[config.mk]
export PLATFORM = ihp-sg13g2
export DESIGN_NAME = rf_write_arbiter
export DESIGN_NICKNAME = d
export VERILOG_FILES = /design/src/rtl/rf_pkg.sv /design/src/rtl/rf_write_slot.sv /design/src/rtl/rf_write_arbiter.sv
export SDC_FILE = /design/constraint.sdc
export NUM_CORES = 1
export LEC_CHECK = 0
export BUFFER_PORTS_ARGS = -buffer_cell sg13g2_buf_2
export CAP_MARGIN = 30
export CORE_UTILIZATION = 50
export DETAILED_ROUTE_END_ITERATION = 7
export PLACE_DENSITY = 0.72
export SYNTH_ARGS = -nofsm -noshare
export SYNTH_HDL_FRONTEND = slang
export SYNTH_SLANG_ARGS = --single-unit
[constraint.sdc]
create_clock -name clk -period 2 [get_ports clk]
set_clock_uncertainty 0.1 [all_clocks]
set_input_delay 0.2 -clock clk [delete_from_list [all_inputs] [get_ports clk]]
set_output_delay 0.2 -clock clk [all_outputs]
set_load 0.05 [all_outputs]
[src/rtl/rf_pkg.sv]
// Shared definitions for the register-file write path: widths, %g0 address, port ids.
package rf_pkg;

  localparam int unsigned ADDR_W  = 5;
  localparam int unsigned DATA_W  = 32;
  localparam int unsigned G0_ADDR = 0;

  typedef enum logic {
    PORT_A = 1'b0,
    PORT_B = 1'b1
  } port_e;

endpackage

[src/rtl/rf_write_slot.sv]
// One-entry holding register for a writeback request; load wins over clear.
module rf_write_slot #(
  parameter int unsigned DATA_W = 32,
  parameter int unsigned ADDR_W = 5
) (
  input  logic              clk,
  input  logic              reset,
  input  logic              load,
  input  logic              clear,
  input  logic [ADDR_W-1:0] load_rd,
  input  logic [DATA_W-1:0] load_data,
  output logic              valid,
  output logic [ADDR_W-1:0] rd,
  output logic [DATA_W-1:0] data
);

  always_ff @(posedge clk) begin
    if (reset) begin
      valid <= 1'b0;
      rd    <= '0;
      data  <= '0;
    end else if (load) begin
      valid <= 1'b1;
      rd    <= load_rd;
      data  <= load_data;
    end else if (clear) begin
      valid <= 1'b0;
    end
  end

endmodule

[src/rtl/rf_write_arbiter.sv]
// Round-robin arbitration of two writeback slots onto the single register-file write port.
module rf_write_arbiter #(
  parameter int unsigned DATA_W = rf_pkg::DATA_W,
  parameter int unsigned ADDR_W = rf_pkg::ADDR_W
) (
  input  logic              clk,
  input  logic              reset,
  input  logic              hold,
  input  logic              a_valid,
  input  logic [ADDR_W-1:0] a_rd,
  input  logic [DATA_W-1:0] a_data,
  output logic              a_ready,
  input  logic              b_valid,
  input  logic [ADDR_W-1:0] b_rd,
  input  logic [DATA_W-1:0] b_data,
  output logic              b_ready,
  output logic [ADDR_W-1:0] C,
  output logic              RF,
  output logic [DATA_W-1:0] PW,
  output logic              busy
);

  import rf_pkg::*;

  logic              a_full, b_full;
  logic [ADDR_W-1:0] a_slot_rd, b_slot_rd;
  logic [DATA_W-1:0] a_slot_data, b_slot_data;
  logic              grant_a_c, grant_b_c, grant_c;
  logic              a_load_c, b_load_c;
  logic [ADDR_W-1:0] sel_rd_c;
  logic [DATA_W-1:0] sel_data_c;
  port_e             last;

  rf_write_slot #(.DATA_W(DATA_W), .ADDR_W(ADDR_W)) u_slot_a (
    .clk       (clk),
    .reset     (reset),
    .load      (a_load_c),
    .clear     (grant_a_c),
    .load_rd   (a_rd),
    .load_data (a_data),
    .valid     (a_full),
    .rd        (a_slot_rd),
    .data      (a_slot_data)
  );

  rf_write_slot #(.DATA_W(DATA_W), .ADDR_W(ADDR_W)) u_slot_b (
    .clk       (clk),
    .reset     (reset),
    .load      (b_load_c),
    .clear     (grant_b_c),
    .load_rd   (b_rd),
    .load_data (b_data),
    .valid     (b_full),
    .rd        (b_slot_rd),
    .data      (b_slot_data)
  );

  // On a tie the port opposite to the last winner is served.
  always_comb begin
    grant_a_c = 1'b0;
    grant_b_c = 1'b0;
    if (!hold) begin
      if (a_full && b_full) begin
        if (last == PORT_B) grant_a_c = 1'b1;
        else                grant_b_c = 1'b1;
      end else begin
        grant_a_c = a_full;
        grant_b_c = b_full;
      end
    end
  end

  assign grant_c    = grant_a_c | grant_b_c;
  assign sel_rd_c   = grant_b_c ? b_slot_rd   : a_slot_rd;
  assign sel_data_c = grant_b_c ? b_slot_data : a_slot_data;

  // A slot being drained this cycle can refill at the same edge.
  assign a_ready  = !reset && (!a_full || grant_a_c);
  assign b_ready  = !reset && (!b_full || grant_b_c);
  assign a_load_c = a_valid && a_ready;
  assign b_load_c = b_valid && b_ready;

  always_ff @(posedge clk) begin
    if (reset) begin
      last <= PORT_B;
      C    <= '0;
      PW   <= '0;
      RF   <= 1'b0;
    end else begin
      RF <= 1'b0;
      if (grant_c) begin
        C    <= sel_rd_c;
        PW   <= sel_data_c;
        RF   <= (sel_rd_c != ADDR_W'(G0_ADDR));
        last <= grant_b_c ? PORT_B : PORT_A;
      end
    end
  end

  assign busy = a_full | b_full | RF;

endmodule
==> flow_summary.ini, run 1 <==
[outcome]
run_status = finished, violations left
failing_checks = max-fanout violations

[synthesis]
synthCells = 476
yosysWarnings = 1
synth-seq-cells = 115
synth_area_um2 = 9723
yosysSeqAreaShare_pct = 57.94
synthesis.area_per_instance_um2 = 20.43
netlist-cell-type-count = 26

[critical_path]
cp_data_arrival_time_ns = 1.70
crit_type = in -> reg
kind_of_start_point_of_the_critical_path = primary input
crit_path_end_kind = flip-flop
critical_path.max_fanout = 8
required_time_of_the_critical_path_ns = 2.15

[power_and_ir_drop]
pwr-share-comb_pct = 7.4
ir_worst_vdd_mv = 11.05
seq_power_share_pct = 46.4
switching_share_pct = 17.21
power.net_switching_mw = 1.238
clkPwrFrac_pct = 46.2
leakagePower_nw = 421.1
internal_power_mw = 5.956
powerDensity_nw_per_um2 = 499.2

[die]
start_util_pct = 51.51
die_h_um = 174.5
ioPinCount = 120
chipWidth_um = 174.5
die_area_um2 = 30430
placement_rows = 36
core_region_area_um2 = 18880
tap_cell_instance_count = 0

[place]
place_hpwl_mm = 14.61
portBuffers = 119
gp_congestion = 0.5186
placed_cell_area_um2 = 11560

[cells_and_area]
finalInstanceArea_um2 = 14410
flow.area_growth_from_synthesis_pct = 48.22
drive_gt1_share_pct = 20.32
diodes_inserted = 0
number_of_nets_at_the_end_of_the_flow = 934

[clocking]
clock_sink_count = 115
cts_root_buf = buf_8
cts.reportedPaths.clkPinSlew_ns = 0.03
htree_num_levels = 5
clk-insertion-delay-late_ns = 0.36
cts-root-to-sink-buffers = 3
number_of_buffers_added_by_the_clock_tree_synthesis_step = 49
cts_tree = built
cts_resized = 0
postCtsSetupBuffers = 0

[hold_path]
holdCritPathClass = in -> reg

[global_route]
grt_overflow = 0
grt_pass1_wl_mm = 32.43
grt_pass1_vias = 4693
grt_usage_pct = 9.394
global_route.usage.metal4_pct = 0.2082
grt_antenna_before_repair = 0
globalRoutemetal2Util_pct = 25.18
global_routing_usage_on_metal3_pct = 13.59
top_usage_layer = Metal2
grt_start_max_net_pins = 17

[route]
detailedRoute.firstPassIterationCount = 4
vias_per_cell = 5.061
drc = 0
detail_route.wl_per_cell_um = 24.14
drt_wl_total_mm = 20.90
drt.antenna.violating_nets = 0
via_count = 4383
dr.first_iter.drc_count = 206

[sta]
highest_attainable_clock_frequency_mhz = 646.9
rsz0062_at_grt = false
timing.slew.headroom_pct = 85.23
report.final.hold_viol_count = 0
timing.setup.tns_ns = 0
setup_violations = 0
worst-slew-pin-transition_ns = 0.3702
layout_worst_path_cycle_share_pct = 77.29
timing.final.max_slew_violations = 0
max_fanout_violation_count = 1
timing.final.crit_period_ns = 1.546

[flow_run]
drv_cap = 0
## power groups by stage
stage	Sequential [mW]	Clock, mW	Combinational [mW]
after floorplan	3.38	0	0.273
after global placement	3.35	0	0.417
after detailed placement	3.36	0	0.426
after CTS	3.34	3.34	0.524
after global routing	3.35	3.46	0.576
final	3.33	3.33	0.533
## cell type report
| cell class | instances | area [µm²] |
|---|---|---|
| fillers | 705 | 4465 |
| clock buffers | 49 | 1504 |
| clock inverters | 13 | 70.76 |
| tie cells | 115 | 834.6 |
| inverters | 4 | 21.77 |
| repair buffers | 248 | 2734 |
| multi-input cells | 322 | 3612 |
| flip-flops and latches | 115 | 5634 |
## placed cells by master, fill, tap and decap left out
| cell | n |
|---|---|
| buf_2 | 125 |
| dfrbpq_1 | 115 |
| tiehi | 115 |
| dlygate4sd3_1 | 78 |
| mux2_1 | 74 |
| nand2_1 | 73 |
| buf_1 | 45 |
| a21o_1 | 39 |
| nor2b_1 | 38 |
| o21ai_1 | 38 |
| and2_1 | 38 |
| buf_8 | 33 |
| inv_1 | 17 |
| buf_16 | 16 |
| a21oi_1 | 5 |
| nor2_1 | 4 |
| nand2b_1 | 2 |
| nor3_1 | 2 |
| nor4_1 | 2 |
| nand3_1 | 1 |
| nor2b_2 | 1 |
| nand2_2 | 1 |
| or2_1 | 1 |
| nand3b_1 | 1 |
| nand4_1 | 1 |
| and3_1 | 1 |
## timing repair
item                                    CTS  global route
endpoints found under the hold margin    77             0
endpoints found under the setup margin    0             0
hold buffers                             78             0
## cells in the mapped netlist
cell type  instances  area, µm²
dfrbpq_1         115       5634
mux2_1            74       1343
nand2_1           73      529.8
a21o_1            39      495.3
and2_1            38      344.7
nor2b_1           38      344.7
o21ai_1           38      344.7
buf_2             18      163.3
buf_1              8      58.06
a21oi_1            5      45.36
inv_1              4      21.77
nor2_1             4      29.03
buf_16             3      136.1
buf_4              3      43.55
buf_8              2      47.17
nand2b_1           2      18.14
nor3_1             2      18.14
nor4_1             2      21.77
and3_1             1      12.70
nand2_2            1      10.89
nand3_1            1      9.072
nand3b_1           1      12.70
nand4_1            1      10.89
nor2b_2            1      12.70
or2_1              1      9.072
tiehi              1      7.258
## state kept, by name, summed over array words and instances, names as in the netlist
| signal | count |
|---|---|
| RF | 1 |
| C | 5 |
| PW | 32 |
| u_slot_a.rd | 5 |
| u_slot_b.valid | 1 |
| u_slot_b.rd | 5 |
| u_slot_b.data | 32 |
| u_slot_a.valid | 1 |
| u_slot_a.data | 32 |
| last | 1 |
## worst max-delay path: stages
cell and delay (ns):
dlygate4sd3_1 0.37, buf_2 0.11, nor2b_2 0.05, nand2_2 0.09, buf_1 0.25, buf_1 0.28
mux2_1 0.22, a21o_1 0.13
## logic make-up (layout without fill, tap and decap cells)
group | count (synthesis) | in the layout | synth area share [%]
other | 1 | 115 | 0.07464
AND/OR/NAND/NOR | 166 | 166 | 14.24
AO/OA/AOI/OAI | 82 | 82 | 9.106
multiplexers | 74 | 74 | 13.81
flip-flops | 115 | 115 | 57.94
buffers and inverters | 38 | 314 | 4.833
## metal layers
layer	wire, µm	part of all wire [%]
Metal4	424	2.0
Metal3	8452	40
Metal2	12020	58
Metal5	5	0.024
## final timing paths
path                                  startpoint               end  slack (ns)  cells past startpoint
worst max-delay path                        hold            PW[12]        0.45                      8
worst min-delay path                     b_valid  u_slot_b.data[3]        0.12                      6
worst max register to register    u_slot_a.valid            PW[12]        0.46                      6
worst min register to register  u_slot_b.data[1]  u_slot_b.data[1]        0.19                      2
## per-stage QoR
stage                     power (mW)  utilization, %  cells  setup WS (ns)  hold slack [ns]
after floorplan                3.652               -    590         0.8844           0.1718
after global routing           7.386           76.35    866         0.3447           0.1277
after global placement         3.771           61.26    726         0.5506           0.1806
final                          7.194           76.35    866         0.4542           0.1248
after CTS                      7.195           76.35    866         0.4559           0.1166
after detailed placement       3.783           61.26    726         0.4827           0.1860
Power figures use the tool's default switching activity.
==> run 2: changes to the inputs <==
--- a/config.mk
+++ b/config.mk
@@ -9,7 +9,7 @@
 export CAP_MARGIN = 30
 export CORE_UTILIZATION = 50
 export DETAILED_ROUTE_END_ITERATION = 7
-export PLACE_DENSITY = 0.72
+export PLACE_DENSITY = 0.75
 export SYNTH_ARGS = -nofsm -noshare
 export SYNTH_HDL_FRONTEND = slang
 export SYNTH_SLANG_ARGS = --single-unit
==> constraint.sdc (replaced) <==
create_clock -name clk -period 1.4 [get_ports clk]
set_clock_uncertainty 0.1 [all_clocks]
set_input_delay 0.14 -clock clk [delete_from_list [all_inputs] [get_ports clk]]
set_output_delay 0.14 -clock clk [all_outputs]
set_load 0.05 [all_outputs]
==> flow_summary.ini, run 2 (synthesis results as in run 1) <==
[outcome]
run_status = finished, violations left
failing_checks = max-fanout violations

[die]
die_area_um2 = 30430
die_h_um = 174.5
placement_rows = 36
tap_cell_instance_count = 0
core_region_area_um2 = 18880
ioPinCount = 120
start_util_pct = 51.51
chipWidth_um = 174.5

[sta]
setup_violations = 0
timing.final.crit_period_ns = 1.325
layout_worst_path_cycle_share_pct = 94.66
timing.setup.tns_ns = 0
rsz0062_at_grt = false
max_fanout_violation_count = 1
timing.slew.headroom_pct = 87.92
timing.final.max_slew_violations = 0
highest_attainable_clock_frequency_mhz = 754.6
worst-slew-pin-transition_ns = 0.3029
report.final.hold_viol_count = 0
setup_slack_ns = 0.07475

[route]
drt_wl_total_mm = 21.34
via_count = 4394
drc = 0
detailedRoute.firstPassIterationCount = 4
drt.antenna.violating_nets = 0
vias_per_cell = 5.045
dr.first_iter.drc_count = 265
detail_route.wl_per_cell_um = 24.50

[clocking]
number_of_buffers_added_by_the_clock_tree_synthesis_step = 49
htree_num_levels = 5
cts_root_buf = buf_8
cts_tree = built
clk-insertion-delay-late_ns = 0.36
postCtsSetupBuffers = 0
cts.reportedPaths.clkPinSlew_ns = 0.02
clock_sink_count = 115
cts-root-to-sink-buffers = 3

[global_route]
grt_start_max_net_pins = 17
grt_pass1_vias = 4816
grt_overflow = 0
grt_usage_pct = 9.620
grt_antenna_before_repair = 0
grt_pass1_wl_mm = 33.00

[place]
portBuffers = 119
dp_slack_ns = 0.1038
place_hpwl_mm = 15.04
post-place-cells = 732
placed_cell_area_um2 = 11650
gp_congestion = 0.5219

[cells_and_area]
diodes_inserted = 0
flow.area_growth_from_synthesis_pct = 49.00
most_common_library_cell_in_the_layout_ignoring_fill_and_taps = buf_2
number_of_nets_at_the_end_of_the_flow = 939
finalInstanceArea_um2 = 14490
final_cell_mix = 127 x buf_2, 115 x tiehi, 114 x dfrbpq_1, 77 x dlygate4sd3_1, 74 x mux2_1
final_cell_count_without_fillers = 871
drive_gt1_share_pct = 21.24
layout_top_registers = PW x32, u_slot_a.data x32, u_slot_b.data x32

[critical_path]
crit_path_end_kind = output pin
r2r-end = u_slot_a.data[7]
cp_data_arrival_time_ns = 1.09
required_time_of_the_critical_path_ns = 1.16
timing.rr.start = u_slot_b.valid
depth_of_the_worst_register_to_register_path = 6
cell_type_group_with_the_largest_total_delay_on_the_critical_path = simple AND/OR/NAND/NOR gates
r2r_setup_slack_ns = 0.12
cp_cell_sequence = nor2b_1 > o21ai_1 > and2_1 > buf_4
kind_of_start_point_of_the_critical_path = flip-flop
timing.critical_path.slowest_stage_cell = dfrbpq_2
worst-path-buf-inv = 1
crit_type = reg -> out
critical_path.max_fanout = 7
critical_path.max_stage_delay_ns = 0.20
critical_path_depth = 4

[hold_path]
holdCritPathClass = in -> reg
min-delay-start = reset
holdPathStages = 3
min_delay_worst_endpoint = u_slot_b.valid

[power_and_ir_drop]
leakagePower_nw = 416.9
ir_worst_vdd_mv = 25.65
powerDensity_nw_per_um2 = 710.3

[flow_run]
drv_cap = 0
run 2: changes by cell type in the layout (fill, tap and decap cells not counted), sizes merged:
cell | before | now
dlygate4sd3 | 78 | 77
buf | 219 | 225
run 2: worst max path at each step:
stage | start | to | slack, ns
detailed placement | u_slot_b.valid | u_slot_a.data[6] | 0.10
CTS | u_slot_b.valid | a_ready | 0.04
global placement | u_slot_b.valid | u_slot_a.data[6] | 0.14
finish | u_slot_b.valid | a_ready | 0.07
floorplan | u_slot_b.valid | u_slot_a.data[0] | 0.28
global route | u_slot_b.valid | a_ready | 0.009
run 2: metal layers:
metal / global-route usage (%) / up-vias / wire [µm]
Metal1: - / 2353 / -
Metal2: 25.64 / 1961 / 12050
Metal4: 0.2380 / 0 / 584
Metal3: 14.01 / 80 / 8709
Metal5: 0 / - / 0
run 2: repair_timing:
| item | CTS | global route |
|---|---|---|
| resized for setup | 0 | 2 |
| hold endpoints to repair | 77 | 0 |
| hold buffers | 77 | 0 |
| setup endpoints to repair | 0 | 2 |
run 2: final cells by class:
class                      count  area, µm²
multi-input combinational    322       3612
fill                         713       4389
clock buffer                  49       1504
clock inverter                13      70.76
timing repair buffer         253       2809
sequential                   115       5636
tie                          115      834.6
inverter                       4      21.77
run 2: worst min-delay path, cell delays in order:
cell and delay, ns:
buf_2 0.09, buf_1 0.16, nor2_1 0.07
run 2: report_power, final:
part,switching [mW],total (mW),internal [mW]
Sequential,0.0710,4.77,4.69
Combinational,0.359,0.774,0.415
Clock,1.35,4.75,3.41
Total,1.78,10.3,8.52
run 2: per-stage QoR:
stage	hold WS [ns]	utilization [%]	power, mW
3_3_place_gp	0.1823	61.71	5.398
6_report	0.03376	76.75	10.29
5_1_grt	0.02576	76.75	10.59
2_1_floorplan	0.1345	-	5.218
3_5_place_dp	0.1878	61.71	5.418
4_1_cts	0.01674	76.71	10.30
==> run 3: changes to the inputs <==
==> constraint.sdc (replaced) <==
create_clock -name clk -period 1.4 [get_ports clk]
set_clock_uncertainty 0.1 [all_clocks]
set_input_delay 0.21 -clock clk [delete_from_list [all_inputs] [get_ports clk]]
set_output_delay 0.21 -clock clk [all_outputs]
set_load 0.05 [all_outputs]
==> flow_summary.ini, run 3 (synthesis results as in run 1) <==
[sta]
timing.final.max_slew_violations = 0
setup_violations = 0
max_fanout_violation_count = 1
highest_attainable_clock_frequency_mhz = 753.7
timing.slew.headroom_pct = 91.22
finalHoldWorstSlack_ns = 0.09507
rsz0062_at_grt = false
report.final.hold_viol_count = 0
timing.final.crit_period_ns = 1.327
timing.setup.tns_ns = 0
layout_worst_path_cycle_share_pct = 94.77
worst-slew-pin-transition_ns = 0.2202

[route]
drt_wl_total_mm = 21.34
detail_route.wl_per_cell_um = 24.50
vias_per_cell = 5.009
detailedRoute.firstPassIterationCount = 4
drc = 0
drt.antenna.violating_nets = 0
dr.first_iter.drc_count = 135
via_count = 4363

[cells_and_area]
number_of_nets_at_the_end_of_the_flow = 939
diodes_inserted = 0
final_cell_count_without_fillers = 871
most_common_library_cell_in_the_layout_ignoring_fill_and_taps = buf_2
flow.area_growth_from_synthesis_pct = 49.38
drive_gt1_share_pct = 21.70
filler_cell_count = 745
final_cell_mix = 129 x buf_2, 115 x tiehi, 114 x dfrbpq_1, 77 x dlygate4sd3_1, 74 x mux2_1
layout_top_registers = PW x32, u_slot_a.data x32, u_slot_b.data x32
finalInstanceArea_um2 = 14520
fin_util_pct = 76.94

[global_route]
top_usage_layer = Metal2
grt_pass1_wl_mm = 33.07
grt_start_max_net_pins = 17
grt_overflow = 0
global_routing_usage_on_metal3_pct = 13.85
globalRoutemetal2Util_pct = 25.80
grt_pass1_vias = 4794
global_route.usage.metal4_pct = 0
grt_antenna_before_repair = 0
grt_usage_pct = 9.559

[power_and_ir_drop]
powerDensity_nw_per_um2 = 709.3
ir_worst_vdd_mv = 6.024
leakagePower_nw = 406.3

[outcome]
run_status = finished, violations left
failing_checks = max-fanout violations

[clocking]
cts_tree = built
cts_root_buf = buf_8
cts.reportedPaths.clkPinSlew_ns = 0.02
cts-root-to-sink-buffers = 3
number_of_buffers_added_by_the_clock_tree_synthesis_step = 49
clock_sink_count = 115
htree_num_levels = 5
clk-insertion-delay-late_ns = 0.36

[critical_path]
kind_of_start_point_of_the_critical_path = flip-flop
crit_path_end_kind = output pin
crit_type = reg -> out
required_time_of_the_critical_path_ns = 1.09
cp_data_arrival_time_ns = 1.02
critical_path.max_fanout = 7

[die]
die_area_um2 = 30430
ioPinCount = 120
core_region_area_um2 = 18880
chipWidth_um = 174.5
die_h_um = 174.5
placement_rows = 36
tap_cell_instance_count = 0
start_util_pct = 51.51

[place]
post-place-cells = 731
gp_congestion = 0.5141
place_hpwl_mm = 15.07
placed_cell_area_um2 = 11660
portBuffers = 119

[flow_run]
drv_cap = 0

[hold_path]
holdCritPathClass = in -> reg
==> run 3: critical path: stages (launching register included) <==
cell,delay [ns]
dfrbpq_2,0.21
nor2b_1,0.09
o21ai_1,0.11
and2_1,0.14
buf_8,0.10
==> run 3: repair_timing <==
action                     4_1_cts  5_1_grt
hold buffers                    77        0
setup buffers                    1        0
pin swaps                        1        2
hold endpoints to repair        77        0
setup endpoints to repair        1       26
resized for setup                1        4
cloned                           0        0
==> run 3: final timing paths <==
kind,startpoint,slack (ns),end,cells after the start
setup / recovery,u_slot_b.valid,0.07,a_ready,4
setup reg to reg,u_slot_b.valid,0.08,u_slot_a.data[14],7
hold / removal,reset,0.1,u_slot_a.valid,3
hold reg to reg,u_slot_b.data[2],0.19,u_slot_b.data[2],2
==> run 3: routing by layer <==
metal,vias up,wire [µm]
Metal1,2354,-
Metal2,1959,12290
Metal3,50,8665
Metal4,0,390
Metal5,-,0
==> run 3: per-stage QoR <==
step | power (mW) | setup WS [ns]
5_1_grt | 10.59 | 0.006097
3_5_place_dp | 5.421 | 0.1192
3_3_place_gp | 5.402 | 0.1600
6_report | 10.30 | 0.07322
4_1_cts | 10.31 | 0.0001933
2_1_floorplan | 5.218 | 0.2757
==> run 3: final cells by class <==
type / count / area (µm²) / area share, %
Clock buffer: 49 / 1504 / 10.36
Clock inverter: 13 / 70.76 / 0.4872
Inverter: 4 / 21.77 / 0.1499
Multi-Input combinational cell: 322 / 3612 / 24.87
Sequential cell: 115 / 5636 / 38.80
Tie cell: 115 / 834.6 / 5.746
Timing Repair Buffer: 253 / 2845 / 19.59
==> run 3: power by group <==
group          total, mW  switching, mW  internal (mW)
registers           4.77         0.0707           4.69
logic              0.779          0.357          0.422
clock network       4.76           1.35           3.41
